===== config.mk =====
export PLATFORM = asap7
export DESIGN_NAME = game_state_ctrl
export DESIGN_NICKNAME = d
export VERILOG_FILES = /design/src/rtl/game_state_ctrl.sv
export SDC_FILE = /design/constraint.sdc
export NUM_CORES = 1
export LEC_CHECK = 0
export BUFFER_PORTS_ARGS = -buffer_cell BUFx2_ASAP7_75t_R
export CAP_MARGIN = 20
export CORE_MARGIN = 3
export CORE_UTILIZATION = 59
export CORNER = TC
export DETAILED_ROUTE_END_ITERATION = 7
export GPL_ROUTABILITY_DRIVEN = 0
export GPL_TIMING_DRIVEN = 0
export PLACE_DENSITY = 0.85
export SLEW_MARGIN = 5
export SYNTH_ARGS = -nofsm -noshare
export SYNTH_HDL_FRONTEND = slang
export SYNTH_SLANG_ARGS = --single-unit

===== constraint.sdc =====
# times in ps, capacitances in fF
create_clock -name clk_0 -period 280 [get_ports clk_0]
set_clock_uncertainty 10 [all_clocks]
set_input_delay 14 -clock clk_0 [delete_from_list [all_inputs] [get_ports clk_0]]
set_output_delay 14 -clock clk_0 [all_outputs]
set_load 5 [all_outputs]

===== src/rtl/game_state_ctrl.sv =====
// game_state_ctrl -- match sequencing for a two-player paddle game.
//
// Walks IDLE -> SERVE -> PLAY -> SCORED -> (SERVE | OVER), keeps both scores,
// and drives the overlay/motion enables for the video and physics logic.
//
// Ports
//   clk_0       system/pixel clock, everything on its rising edge
//   rst         synchronous reset, active low
//   frame_tick  one-cycle pulse per video frame
//   any_key     level, high while any player key is held
//   miss_l      pulse: ball left through the left edge (right player scores)
//   miss_r      pulse: ball left through the right edge (left player scores)
//   show_title  title overlay enable
//   show_over   "Game over!" overlay enable
//   show_start  blinking "Press any key to start" overlay enable
//   ball_reset  hold ball at centre
//   play_en     paddle/ball motion enable
//   score_l/r   player scores, saturating at WIN_SCORE
//   winner      0 = left won, 1 = right won; valid while show_over = 1
module game_state_ctrl #(
  parameter int unsigned WIN_SCORE      = 7,
  parameter int unsigned SERVE_FRAMES   = 60,
  parameter int unsigned BLINK_FRAMES   = 30,
  parameter int unsigned LOCKOUT_FRAMES = 90
) (
  input  logic       clk_0,
  input  logic       rst,
  input  logic       frame_tick,
  input  logic       any_key,
  input  logic       miss_l,
  input  logic       miss_r,
  output logic       show_title,
  output logic       show_over,
  output logic       show_start,
  output logic       ball_reset,
  output logic       play_en,
  output logic [3:0] score_l,
  output logic [3:0] score_r,
  output logic       winner
);

  localparam int unsigned FMAX = (SERVE_FRAMES > LOCKOUT_FRAMES) ? SERVE_FRAMES : LOCKOUT_FRAMES;
  localparam int unsigned FW   = $clog2(FMAX + 1);
  localparam int unsigned BW   = $clog2(BLINK_FRAMES + 1);

  localparam logic [3:0]    WIN   = 4'(WIN_SCORE);
  localparam logic [FW-1:0] SERVE_N = FW'(SERVE_FRAMES);
  localparam logic [FW-1:0] LOCK_N  = FW'(LOCKOUT_FRAMES);
  localparam logic [BW-1:0] BLINK_LAST = BW'(BLINK_FRAMES - 1);

  typedef enum logic [2:0] {
    IDLE,
    SERVE,
    PLAY,
    SCORED,
    OVER
  } state_t;

  state_t        state_q, state_d;
  logic          key_q;
  logic [FW-1:0] fcnt_q, fcnt_d;     // serve delay / game-over lockout
  logic          lock_q, lock_d;     // lockout expired while in OVER
  logic [BW-1:0] bcnt_q, bcnt_d;
  logic          bph_q, bph_d;
  logic [3:0]    score_l_d, score_r_d;
  logic          winner_d;
  logic          key_ev;

  logic show_title_d, show_over_d, show_start_d, ball_reset_d, play_en_d;

  // key_q resets to 1 so a key held through reset does not count as a press
  assign key_ev = any_key & ~key_q;

  always_comb begin
    state_d   = state_q;
    fcnt_d    = fcnt_q;
    lock_d    = lock_q;
    bcnt_d    = bcnt_q;
    bph_d     = bph_q;
    score_l_d = score_l;
    score_r_d = score_r;
    winner_d  = winner;

    unique case (state_q)
      IDLE: begin
        // a key event wins over a same-cycle tick: the blink does not advance
        if (key_ev) begin
          state_d   = SERVE;
          fcnt_d    = '0;
          score_l_d = '0;
          score_r_d = '0;
        end else if (frame_tick) begin
          if (bcnt_q == BLINK_LAST) begin
            bcnt_d = '0;
            bph_d  = ~bph_q;
          end else begin
            bcnt_d = bcnt_q + BW'(1);
          end
        end
      end

      SERVE: begin
        if (frame_tick) begin
          fcnt_d = fcnt_q + FW'(1);
          if (fcnt_q + FW'(1) == SERVE_N) begin
            state_d = PLAY;
          end
        end
      end

      PLAY: begin
        // left miss has priority when both edges report in the same cycle
        if (miss_l) begin
          state_d   = SCORED;
          score_r_d = (score_r < WIN) ? score_r + 4'd1 : score_r;
        end else if (miss_r) begin
          state_d   = SCORED;
          score_l_d = (score_l < WIN) ? score_l + 4'd1 : score_l;
        end
      end

      SCORED: begin
        fcnt_d = '0;
        if ((score_l == WIN) || (score_r == WIN)) begin
          state_d  = OVER;
          lock_d   = 1'b0;
          winner_d = (score_r == WIN);
        end else begin
          state_d = SERVE;
        end
      end

      OVER: begin
        if (!lock_q) begin
          if (frame_tick) begin
            fcnt_d = fcnt_q + FW'(1);
            if (fcnt_q + FW'(1) == LOCK_N) begin
              lock_d = 1'b1;
              bcnt_d = '0;
              bph_d  = 1'b1;
            end
          end
        end else if (key_ev) begin
          state_d   = SERVE;
          fcnt_d    = '0;
          lock_d    = 1'b0;
          score_l_d = '0;
          score_r_d = '0;
        end else if (frame_tick) begin
          if (bcnt_q == BLINK_LAST) begin
            bcnt_d = '0;
            bph_d  = ~bph_q;
          end else begin
            bcnt_d = bcnt_q + BW'(1);
          end
        end
      end

      default: state_d = IDLE;
    endcase

    // outputs are decoded from the next state so the registers track the state
    show_title_d = (state_d == IDLE);
    show_over_d  = (state_d == OVER);
    ball_reset_d = (state_d != PLAY);
    play_en_d    = (state_d == PLAY);
    show_start_d = ((state_d == IDLE) || ((state_d == OVER) && lock_d)) ? bph_d : 1'b0;
  end

  always_ff @(posedge clk_0) begin
    if (!rst) begin
      state_q    <= IDLE;
      key_q      <= 1'b1;
      fcnt_q     <= '0;
      lock_q     <= 1'b0;
      bcnt_q     <= '0;
      bph_q      <= 1'b1;
      score_l    <= '0;
      score_r    <= '0;
      winner     <= 1'b0;
      show_title <= 1'b1;
      show_over  <= 1'b0;
      show_start <= 1'b0;
      ball_reset <= 1'b1;
      play_en    <= 1'b0;
    end else begin
      state_q    <= state_d;
      key_q      <= any_key;
      fcnt_q     <= fcnt_d;
      lock_q     <= lock_d;
      bcnt_q     <= bcnt_d;
      bph_q      <= bph_d;
      score_l    <= score_l_d;
      score_r    <= score_r_d;
      winner     <= winner_d;
      show_title <= show_title_d;
      show_over  <= show_over_d;
      show_start <= show_start_d;
      ball_reset <= ball_reset_d;
      play_en    <= play_en_d;
    end
  end

endmodule


== Yosys cells after proc, flatten, opt, wreduce, memory -nomap -nowiden ==
Index checks and enable logic that the tools add are counted.
Storage, ports and cells
  register bits after elaboration: 32
  output and inout port bits: 14
  word-level logic and storage cells: 99
Cells by class
  add/sub/neg operators: 4
  order comparisons: 2
  equal/unequal tests: 20
  mux-type cells: 43
  bitwise operators: 3
  reductions and logical operators: 13
Operator list (count)
  $mux 4: 9
  $mux 5: 6
  $pmux 7 s4: 1
  $pmux 4 s3: 2
  $mux 3: 7
  $mux 7: 3
  $pmux 3 s5: 1
  $ne 2x2->1 const B: 6
  $mux 1: 11
  $pmux 5 s2: 1
  $eq 3x2->1 const B: 3
  $add 4x1->4 const B: 2
  $eq 4x3->1 const B: 2
  $lt 4x3->1 const B: 2
  $add 7x1->7 const B: 1
  $eq 7x6->1 const B: 1
  $eq 7x7->1 const B: 1
  $eq 3x3->1 const B: 2
  $logic_not 3->1: 2
  $ne 3x3->1 const B: 2
  $add 5x1->5 const B: 1
  $eq 5x5->1 const B: 1
  $reduce_and 5->1: 1
  $pmux 1 s2: 2
  other kinds (12): 15

== Depth between registers and ports, before layout ==
Gate-level depths: netlist (run 1).
  word-level depth: 9
  mapped depth: 7

== Least setup slack after synthesis (run 1) ==
No wires, ideal clock.
  path type: reg-to-reg
  from: register state_q[0]
  to: register show_start
  library setup time: 17.5 ps
  arrival time: 236.8 ps
  setup slack: 15.8 ps
  stages on the path, launching flop included: 8
  path buffers: 2
  period minus slack after synthesis: 264.2 ps
  cells stage by stage: DFFHQNx1 BUFx6f AND2x4 OA211x2 BUFx3 AOI21x1 AND5x1 OA21x2
Between the ends
  cells in the longest elaborated chain, start to end: 7
  elaborated cells on any way between the ends: 19
Ends and longest elaborated chain
  from (decl): RTL line 59  | state_t state_q, state_d;
  from (signal assigned): RTL line 187  | state_q <= state_d;
  $mux 3, on equally long branches
  $mux 3, on equally long branches: RTL line 134, 103, 113
  $pmux 3 s5: RTL line 84  | unique case (state_q)
  $eq 3x3->1: RTL line 167  | show_start_d = ((state_d == IDLE) || ((state_d == OVER) && lock_d)) ? bph_d : 1'b0;
  $logic_and 1x1->1: RTL line 167
  $logic_or 1x1->1: RTL line 167
  $reduce_and 2->1 (no line)
  to (signal assigned): RTL line 198  | show_start <= show_start_d;
  to (decl): RTL line 34  | output logic show_start,
Several ways; a longest one is shown, not always the timed one.
A chain may end at the register's enable or synchronous reset.

== Worst setup path after layout (run 1) ==
  from: register state_q[0]
  to: register bcnt_q[3]
Between the ends
  cells in the longest elaborated chain, start to end: 3
  elaborated cells on any way between the ends: 7
Ends and longest elaborated chain
  $eq 3x3->1 / $logic_not 3->1 (equally long branches): RTL line 84
  $ne 3x3->1 (no line) / $reduce_bool 2->1 (equally long branches)
  $reduce_and 3->1 (no line)
  to (signal assigned): RTL line 191  | bcnt_q <= bcnt_d;
  to (decl): RTL line 63  | logic [BW-1:0] bcnt_q, bcnt_d;
Several ways; a longest one is shown, not always the timed one.

==> summary.md, run 1 <==
| Metric | Value |
|---|---|
| Final setup vio count | `0` |
| Crit Reg-Reg Startpoint | `state_q[0]$_SDFF_PN0_` |
| Leak | `28.6 nW` |
| Tcrit/Tclk final | `97.0%` |
| Final global-route overflow total | `0` |
| Die ar. | `161 um2` |
| CP Max Fanout | `9` |
| Detailed placement HPWL | `372 um` |
| Xor/xnor share of the synthesized area | `0.610%` |
| Hold Path Class | `input pin to flip-flop` |
| Clock power frac | `34.3%` |
| CTS H-tree depth | `2` |
| Clock Sink Count | `31` |
| Vias in the first global route | `1764` |
| Tmin final | `272 ps` |
| R2R setup slack | `8 ps` |
| Root Driver | `BUFx2` |
| Pre-antenna DRT Iters | `3` |
| Routed wire length | `485 um` |
| Mapped Area | `26.3 um2` |
| DR WL/cell | `1.67 um` |
| Chip Height | `12.7 um` |
| Sw power | `60.9 uW` |
| PD cells | `8160 nW/um2` |
| Setup crit end kind | `flip-flop` |
| Nets | `251` |
| Finished Cell Area | `30.0 um2` |
| Crit path kind | `flip-flop to flip-flop` |
| Area leader, netlist | `DFFHQNx1` |
| Run status | `finished clean` |
| Max Freq | `3680 MHz` |
| CP Data Required Time | `318 ps` |
| Worst Setup SP | `state_q[0]$_SDFF_PN0_` |
| RSZ-0062 raised after global routing | `no` |
| Multi-input gate area | `14.9 um2` |
| N_diodes | `0` |
| Comb pwr share | `11.0%` |
| Seq cells post-synth | `31` |
| Fill count | `244` |
| Placed insts | `280` |
| Largest cells by area after synthesis | `DFFHQNx1 34%, OA21x2 6.2%, AND3x1 5.3%, AO21x1 5.0%, INVx1 5.0%` |
| Worst hold start | `any_key` |
| Via density | `6.77` |
| IR Drop Worst-Case VDD | `0.00268 V` |
| Syn_area_per_cell | `0.122 um2` |
| First DRT Iteration DRCs | `74` |
| Ys Warns | `1` |
| Global-route wire length before repair | `792 um` |
| Area share of the largest cell type after synthesis | `34.4%` |
| Inserted Clock Buffers | `5` |
| Final std cells w/o fill | `291` |
| Register area share after synthesis | `34.4%` |
| Final core occ | `72.7%` |
| Post-synthesis compound-gate area fraction | `26.2%` |
| Reg area | `9.05 um2` |
| Vias | `1969` |
| Core Footprint | `41.2 um2` |
| Internal Power | `184 uW` |
| Setup total negative slack | `0 ps` |
| Placement Cell Area | `29.0 um2` |
| Slew @ Worst Pin | `76.2 ps` |
| Share of cells above drive strength 1 | `34.3%` |
| Sw Share | `24.9%` |
| Row count | `23` |
| Gr usage total | `3.68%` |
| Slew Viols, Final | `0` |
| Antenna-violating nets left | `0` |
| Netlist cell types | `36` |
| Die width | `12.7 um` |
| Port bufs | `19` |
| Later-pin clock latency in the skew report | `51 ps` |
| Seq pwr share | `54.7%` |
| Clock buffer depth | `2` |
| Max_cap viols | `0` |
| Cell count after synthesis | `215` |
| Largest net degree at the start of global routing | `11` |
| Syn-to-layout area delta | `14.1%` |
| Area share of fa/ha/maj cells after synthesis | `0%` |
| Largest family of logic cells by synthesized area | `simple AND/OR/NAND/NOR gates` |
| Syn_nets | `221` |
| Reg clk slew, reported paths | `30 ps` |
| Critical Path Source Type | `flip-flop` |
| Starting Density | `63.7%` |
| Slew HR | `76.2%` |
| CTS tree | `built` |
| Final hold viol count | `0` |
| Number of top-level pins | `20` |
| Simple logic cell fraction of the synthesized area | `29.9%` |
| Residual DRC | `0` |
| Worst path arrival time | `310 ps` |
## power groups by stage
| stage | combinational, mW | sequential, mW | clock (mW) |
|---|---|---|---|
| after global routing | 0.0281 | 0.134 | 0.0898 |
| after floorplan | 0.0209 | 0.140 | 0 |
| final | 0.0269 | 0.134 | 0.0840 |
| after detailed placement | 0.0258 | 0.140 | 0 |
| after global placement | 0.0257 | 0.140 | 0 |
| after CTS | 0.0268 | 0.134 | 0.0845 |
## layer usage
layer	wire, um	track usage [%]	share of wire (%)	vias to the layer above
M1	-	-	-	816
M2	186	7.74	38	1037
M3	247	7.62	51	99
M4	41	1.41	8.5	17
M5	10	0.942	2.1	0
M6	0	0	0	0
M7	0	0	0	-
## repair_timing
| action | in CTS | in global routing |
|---|---|---|
| gates resized for setup | 0 | 1 |
| endpoints found under the hold margin | 5 | 0 |
| hold buffers | 4 | 0 |
| setup endpoints to repair | 0 | 3 |
| setup buffers | 0 | 1 |
## placed cells by master, fill, tap and decap left out, drive strengths merged, types with 2 or more instances in the layout
| cell type | count |
|---|---|
| BUF | 40 |
| OA21 | 16 |
| NAND2 | 10 |
| AOI211 | 2 |
| AND4 | 8 |
| AND3 | 16 |
| AND2 | 4 |
| OAI21 | 4 |
| INV | 31 |
| OR2 | 4 |
| OR3 | 16 |
| NOR3 | 3 |
| DFFHQN | 31 |
| NOR2 | 14 |
| AOI21 | 5 |
| AO32 | 3 |
| OA211 | 8 |
| OR4 | 2 |
| AO21 | 15 |
| AO31 | 2 |
| AND5 | 4 |
## stage by stage
stage               power, mW  hold slack, ps  setup slack [ps]
finish                  0.245            10.8              8.39
global route            0.252            7.03              1.08
CTS                     0.245            9.45              3.01
detailed placement      0.166            34.7              4.87
global placement        0.165            34.3              5.80
floorplan               0.160            14.7              15.8
## cells in the mapped netlist (all sizes together)
cell / instances
AOI22: 1
AND4: 8
DFFHQN: 31
OR5: 1
XNOR2: 1
AND3: 16
NAND2: 10
AOI211: 2
OR4: 2
OA22: 1
BUF: 10
AO22: 1
AO31: 2
AOI21: 5
OAI21: 4
OA31: 1
AO221: 1
NOR3: 3
OA211: 8
INV: 31
AO21: 15
OR3: 16
OR2: 4
AND2: 4
OA21: 16
NOR2: 14
AO32: 3
AND5: 4
## worst max-delay path, stage by stage (launching register included)
cell and delay [ps]:
DFFHQNx1 58, BUFx6f 23, NAND2x2 18, OR3x2 48, OA211x2 42, OR3x1 31
OA211x2 36
## cells by family (layout without fill, tap and decap cells)
logic type,Yosys count,count (layout)
compound gates,60,60
xor+xnor,1,1
simple gates,82,82
buf+inv,41,71
flops,31,31
## layout make-up
type	count	area share (%)
Multi-Input combinational cell	143	49.7
Sequential cell	31	30.2
Timing Repair Buffer	24	5.88
Inverter	31	4.57
Tap cell	46	4.47
Buffer	9	2.96
Clock buffer	7	2.28
## flip-flops by register name (all words and copies together), names as in the netlist
signal,flops
fcnt_q,7
bcnt_q,5
score_l,4
score_r,4
state_q,2
ball_reset,1
bph_q,1
key_q,1
lock_q,1
play_en,1
show_over,1
show_start,1
show_title,1
winner,1
## worst paths after layout
path / to / cells after the start
max: bcnt_q[3]$_SDFFE_PN0P_ / 6
min: key_q$_SDFF_PN1_ / 4
max reg2reg: bcnt_q[3]$_SDFFE_PN0P_ / 6
min reg2reg: score_l[3]$_SDFFE_PN0P_ / 1
Power figures use the tool's default switching activity.
==> inputs of run 2 (changes only) <==
REMOVE_ABC_BUFFERS = 1   (was not set)
==> run 2 against run 1 <==
Effect of this change:
- maximum frequency down 1.2%
- non-clock buffer count is the same
- register-to-register slack got worse by 3 ps
- first-iteration DRC count is 43% lower
- sequential cell count is the same
- sequential share of layout area barely moved
- worst setup slack lost 3.3 ps
- critical path type unchanged
==> summary.md, run 2 (synthesis gave the netlist of run 1 again) <==
| Metric | Value |
|---|---|
| Run status | `finished clean` |
| Largest register by flop count | `fcnt_q` |
| CP Data Required Time | `318 ps` |
| Row count | `23` |
| Largest register FFs | `7` |
| Final global-route overflow total | `0` |
| GR Util M3 | `7.25%` |
| Final hold viol count | `0` |
| Commonest non-fill, non-tap cell in the layout | `INVx1` |
| Gr usage total | `3.76%` |
| Core Footprint | `41.2 um2` |
| Hold EP | `key_q$_SDFF_PN1_` |
| Share of cells above drive strength 1 | `35.9%` |
| Slew @ Worst Pin | `82.8 ps` |
| Global-route wire length before repair | `810 um` |
| Slew HR | `74.1%` |
| Crit path kind | `flip-flop to flip-flop` |
| Worst path arrival time | `313 ps` |
| R2R setup slack | `5 ps` |
| Pre-CTS setup slack | `-12.8 ps` |
| Die width | `12.7 um` |
| DR WL/cell | `1.80 um` |
| Die ar. | `161 um2` |
| Vias in the first global route | `1769` |
| Tcrit/Tclk final | `98.2%` |
| CTS H-tree depth | `2` |
| Syn-to-layout area delta | `14.6%` |
| Vias | `2032` |
| Via density | `6.98` |
| Clock buffer depth | `2` |
| Max_cap viols | `0` |
| Hold_ws | `12.8 ps` |
| Max Freq | `3640 MHz` |
| Nets | `251` |
| Hold Path Class | `input pin to flip-flop` |
| Crit Reg-Reg Startpoint | `state_q[1]$_SDFF_PN0_` |
| Worst setup margin | `5.10 ps` |
| Tmin final | `275 ps` |
| CP max stage delay | `74 ps` |
| CP max-delay cell | `DFFHQNx2` |
| Inserted Clock Buffers | `5` |
| GR Layer Usage M2 | `8.40%` |
| Chip Height | `12.7 um` |
| Port bufs | `19` |
| CP top delay family | `simple AND/OR/NAND/NOR gates` |
| Critical-path cell list | `BUFx6f -> NAND2x2 -> OR3x2 -> OA211x2 -> OR3x1 -> OA211x2` |
| Root Driver | `BUFx2` |
| Setup crit end kind | `flip-flop` |
| Residual DRC | `0` |
| Worst R2R End | `bcnt_q[3]$_SDFFE_PN0P_` |
| Worst hold stages | `4` |
| Number of top-level pins | `20` |
| Later-pin clock latency in the skew report | `51 ps` |
| Gr busiest metal | `M2` |
| Clock Sink Count | `31` |
| Reg clk slew, reported paths | `30 ps` |
| RSZ-0062 raised after global routing | `no` |
| Largest regs | `fcnt_q x7, bcnt_q x5` |
| Final std cells w/o fill | `291` |
| Fill count | `232` |
| Slew Viols, Final | `0` |
| Pre-antenna DRT Iters | `4` |
| Worst hold start | `any_key` |
| M4 Track Usage GR | `1.32%` |
| CTS tree | `built` |
| CP Max Fanout | `6` |
| Largest net degree at the start of global routing | `22` |
| Buf/Inv on CP | `1` |
| Reg2Reg Depth | `6` |
| Commonest non-fill, non-tap cells in the layout | `30 x INVx1, 28 x BUFx2, 27 x DFFHQNx1` |
| Detailed placement HPWL | `362 um` |
| Critical Path Source Type | `flip-flop` |
| Antenna-violating nets left | `0` |
| IR Drop Worst-Case VDD | `0.00268 V` |
| Placed insts | `270` |
| Final setup vio count | `0` |
| Most used cell along the critical path | `OA211x2` |
| Routed wire length | `523 um` |
| N_diodes | `0` |
| Starting Density | `63.7%` |
| Leak | `29.3 nW` |
| First DRT Iteration DRCs | `42` |
| PD cells | `8120 nW/um2` |
-- run 2: cell types whose count changed in the layout (fill, tap and decap cells not counted) --
| cell | before | now |
|---|---|---|
| BUFx3 | 2 | 7 |
| DFFHQNx1 | 30 | 27 |
| BUFx2 | 33 | 28 |
| AND4x1 | 6 | 5 |
| DFFHQNx2 | 1 | 4 |
| AND4x2 | 2 | 3 |
-- run 2: timing repair --
| item | in CTS | in global routing |
|---|---|---|
| hold endpoints to repair | 11 | 0 |
| hold buffers | 4 | 0 |
| setup buffers | 1 | 9 |
| pin swaps | 0 | 3 |
| cloned | 0 | 0 |
| endpoints found under the setup margin | 12 | 6 |
| gates resized for setup | 3 | 2 |
-- run 2: power breakdown --
group	switching (mW)	internal [mW]	total [mW]
clock network	0.0444	0.0396	0.0840
logic	0.0148	0.0115	0.0264
registers	0.00185	0.133	0.134
-- run 2: stage by stage --
step / power, mW / util (%) / instance area, um2 / setup TNS (ps)
6_report: 0.245 / 73.1 / 30.1 / 0
5_1_grt: 0.250 / 73.1 / 30.1 / 0
4_1_cts: 0.244 / 70.7 / 29.1 / 0
3_5_place_dp: 0.164 / 68.0 / 28.0 / -62.8
3_3_place_gp: 0.164 / 68.0 / 28.0 / -53.6
2_1_floorplan: 0.158 / - / 25.3 / -3.13
-- run 2: area by class of cell --
cell class	count	area [um2]	area share [%]
flip-flops and latches	31	9.10	30.2
inverters	31	1.37	4.55
well taps	46	1.34	4.45
repair buffers	33	2.73	9.05
multi-input cells	143	14.9	49.5
clock buffers	7	0.685	2.27
-- run 2: worst reg2reg max path, stage delays in order (launching register included) --
cell      delay (ps)
DFFHQNx2          74
BUFx6f            25
NAND2x2           10
OR3x2             45
OA211x2           40
OR3x1             32
OA211x2           36
-- run 2: worst max path at each step --
| stage | endpoint | cells after the start | from |
|---|---|---|---|
| 5_1_grt | bcnt_q[3]$_SDFFE_PN0P_ | 6 | state_q[1]$_SDFF_PN0_ |
| 3_3_place_gp | bcnt_q[1]$_SDFFE_PN0P_ | 5 | show_over$_SDFF_PN0_ |
| 3_5_place_dp | bcnt_q[1]$_SDFFE_PN0P_ | 5 | show_over$_SDFF_PN0_ |
| 4_1_cts | bcnt_q[1]$_SDFFE_PN0P_ | 5 | show_over$_SDFF_PN0_ |
| 2_1_floorplan | bcnt_q[1]$_SDFFE_PN0P_ | 5 | show_over$_SDFF_PN0_ |
| 6_report | bcnt_q[3]$_SDFFE_PN0P_ | 6 | state_q[1]$_SDFF_PN0_ |
-- run 2: layer usage --
| layer | routed length [um] | share of wire [%] | up-vias |
|---|---|---|---|
| M3 | 266 | 51 | 115 |
| M7 | 0 | 0 | - |
| M6 | 0 | 0 | 0 |
| M4 | 46 | 8.8 | 16 |
| M1 | - | - | 816 |
| M2 | 198 | 38 | 1085 |
| M5 | 12 | 2.3 | 0 |
==> inputs of run 3 (changes only) <==
CORE_MARGIN = 1   (was 3)
==> run 3 against run 2 <==
Effect of this change:
- critical path depth decreased by 1
- global-route usage increased by 4.2 points
- utilization decreased by 3.8 points
- count of clock-buffer cells in the layout unchanged
- worst setup slack got worse by 1.9 ps
- die area decreased by 53%
- worst hold slack got worse by 5.2 ps
- power increased by 1.3%
- register-to-register slack got worse by 2 ps
- critical endpoint is now show_start$_SDFF_PN0_
==> summary.md, run 3 (synthesis gave the netlist of run 1 again) <==
| Metric | Value |
|---|---|
| Run status | `finished clean` |
| Starting Density | `61.1%` |
| Worst hold start | `any_key` |
| Gr usage total | `7.98%` |
| CTS H-tree depth | `2` |
| N_diodes | `0` |
| CP Max Fanout | `10` |
| Final core occ | `69.3%` |
| Max_cap viols | `0` |
| Detailed placement HPWL | `321 um` |
| Clock buffer depth | `2` |
| Sw Share | `25.5%` |
| Largest net degree at the start of global routing | `22` |
| Clock Sink Count | `31` |
| R2R setup slack | `3 ps` |
| PD cells | `8310 nW/um2` |
| Crit path kind | `flip-flop to flip-flop` |
| Later-pin clock latency in the skew report | `52 ps` |
| Worst hold stages | `4` |
| Max Freq | `3610 MHz` |
| Final hold viol count | `0` |
| Hold_ws | `7.60 ps` |
| Port bufs | `19` |
| Number of top-level pins | `20` |
| Worst path arrival time | `308 ps` |
| Slew @ Worst Pin | `78.3 ps` |
| Die ar. | `75.2 um2` |
| Tcrit/Tclk final | `98.9%` |
| Slew Viols, Final | `0` |
| Chip Height | `8.67 um` |
| Largest register by flop count | `fcnt_q` |
| Setup total negative slack | `0 ps` |
| Root Driver | `BUFx2` |
| Commonest non-fill, non-tap cells in the layout | `30 x INVx1, 28 x BUFx2, 27 x DFFHQNx1` |
| Critical Path Source Type | `flip-flop` |
| Vias in the first global route | `1878` |
| Worst setup margin | `3.18 ps` |
| Nets | `248` |
| Residual DRC | `0` |
| Antenna-violating nets left | `0` |
| IR Drop Worst-Case VDD | `0.00242 V` |
| Worst R2R End | `show_start$_SDFF_PN0_` |
| Pre-CTS setup slack | `-9.28 ps` |
| First DRT Iteration DRCs | `49` |
| Internal Power | `185 uW` |
| Worst Setup SP | `state_q[1]$_SDFF_PN0_` |
| Vias | `1979` |
| Crit Reg-Reg Startpoint | `state_q[1]$_SDFF_PN0_` |
| Leak | `28.2 nW` |
| Hold Path Class | `input pin to flip-flop` |
| Commonest non-fill, non-tap cell in the layout | `INVx1` |
| Reg clk slew, reported paths | `32 ps` |
| Routed wire length | `460 um` |
| RSZ-0062 raised after global routing | `no` |
| Seq pwr share | `54.2%` |
| Final setup vio count | `0` |
| Hold EP | `key_q$_SDFF_PN1_` |
| CTS tree | `built` |
| Reg2Reg Depth | `5` |
| Fill count | `237` |
| Setup crit end kind | `flip-flop` |
| Core Footprint | `43.0 um2` |
| Global-route wire length before repair | `787 um` |
| Largest regs | `fcnt_q x7, bcnt_q x5` |
| Inserted Clock Buffers | `5` |
| Largest register FFs | `7` |
| Clock power frac | `35.4%` |
| Share of cells above drive strength 1 | `35.0%` |
| DR WL/cell | `1.58 um` |
| Final global-route overflow total | `0` |
| CP Data Required Time | `311 ps` |
| Die width | `8.67 um` |
| Slew HR | `75.5%` |
| Pre-antenna DRT Iters | `3` |
| Via density | `6.80` |
| Row count | `24` |
| Sw power | `63.2 uW` |
| Comb pwr share | `10.4%` |
| Tmin final | `277 ps` |
| Syn-to-layout area delta | `13.4%` |
[run 3: changes by cell type in the layout (fill, tap and decap cells not counted)]
cell    previous run  this run
INVx3              0         1
AND4x1             5         6
AND4x2             3         2
BUFx6f             3         0
[run 3: power groups by stage]
stage	sequential [mW]	combinational [mW]	clock, mW
after floorplan	0.140	0.0182	0
after global placement	0.140	0.0236	0
after detailed placement	0.140	0.0238	0
after CTS	0.134	0.0258	0.0891
after global routing	0.134	0.0271	0.0927
final	0.134	0.0258	0.0877
[run 3: layout make-up]
| class | count | area, um2 | area share (%) |
|---|---|---|---|
| multi-input combinational | 143 | 14.9 | 50.0 |
| sequential | 31 | 9.10 | 30.5 |
| inverter | 31 | 1.37 | 4.60 |
| tap | 48 | 1.40 | 4.69 |
| clock buffer | 7 | 0.685 | 2.30 |
| clock inverter | 1 | 0.0729 | 0.244 |
| timing repair buffer | 30 | 2.29 | 7.68 |
[run 3: critical path: stages, from the launching register on]
cell and delay [ps]:
DFFHQNx2 82, AND2x4 35, OA211x2 52, AOI21x1 20, AND5x1 43, OA21x2 23
[run 3: layer usage]
layer,track usage [%],routed length [um],vias up
M5,2.77,9,0
M4,2.70,40,10
M2,18.2,179,1041
M1,-,-,811
M6,0,0,0
M3,15.2,231,117
M7,0,0,-
[run 3: worst max-delay path by stage]
stage / end / slack, ps / cells after the start
floorplan: bcnt_q[1]$_SDFFE_PN0P_ / -3 / 5
global placement: bcnt_q[1]$_SDFFE_PN0P_ / -10 / 5
detailed placement: bcnt_q[1]$_SDFFE_PN0P_ / -9 / 5
CTS: bcnt_q[1]$_SDFFE_PN0P_ / 3 / 5
global route: show_start$_SDFF_PN0_ / 0.5 / 5
finish: show_start$_SDFF_PN0_ / 3 / 5
[run 3: timing repair]
action,CTS,global route
gates resized for setup,3,1
endpoints found under the setup margin,10,4
setup buffers,2,5
hold endpoints to repair,11,0
cloned,0,0
pin swaps,0,1
hold buffers,4,0
[run 3: metrics by stage]
| step | std cells | area, um2 | power (mW) |
|---|---|---|---|
| detailed placement | 272 | 28.1 | 0.164 |
| finish | 291 | 29.8 | 0.248 |
| global placement | 272 | 28.1 | 0.164 |
| global route | 291 | 29.8 | 0.254 |
| CTS | 286 | 29.4 | 0.249 |
| floorplan | 205 | 25.3 | 0.158 |
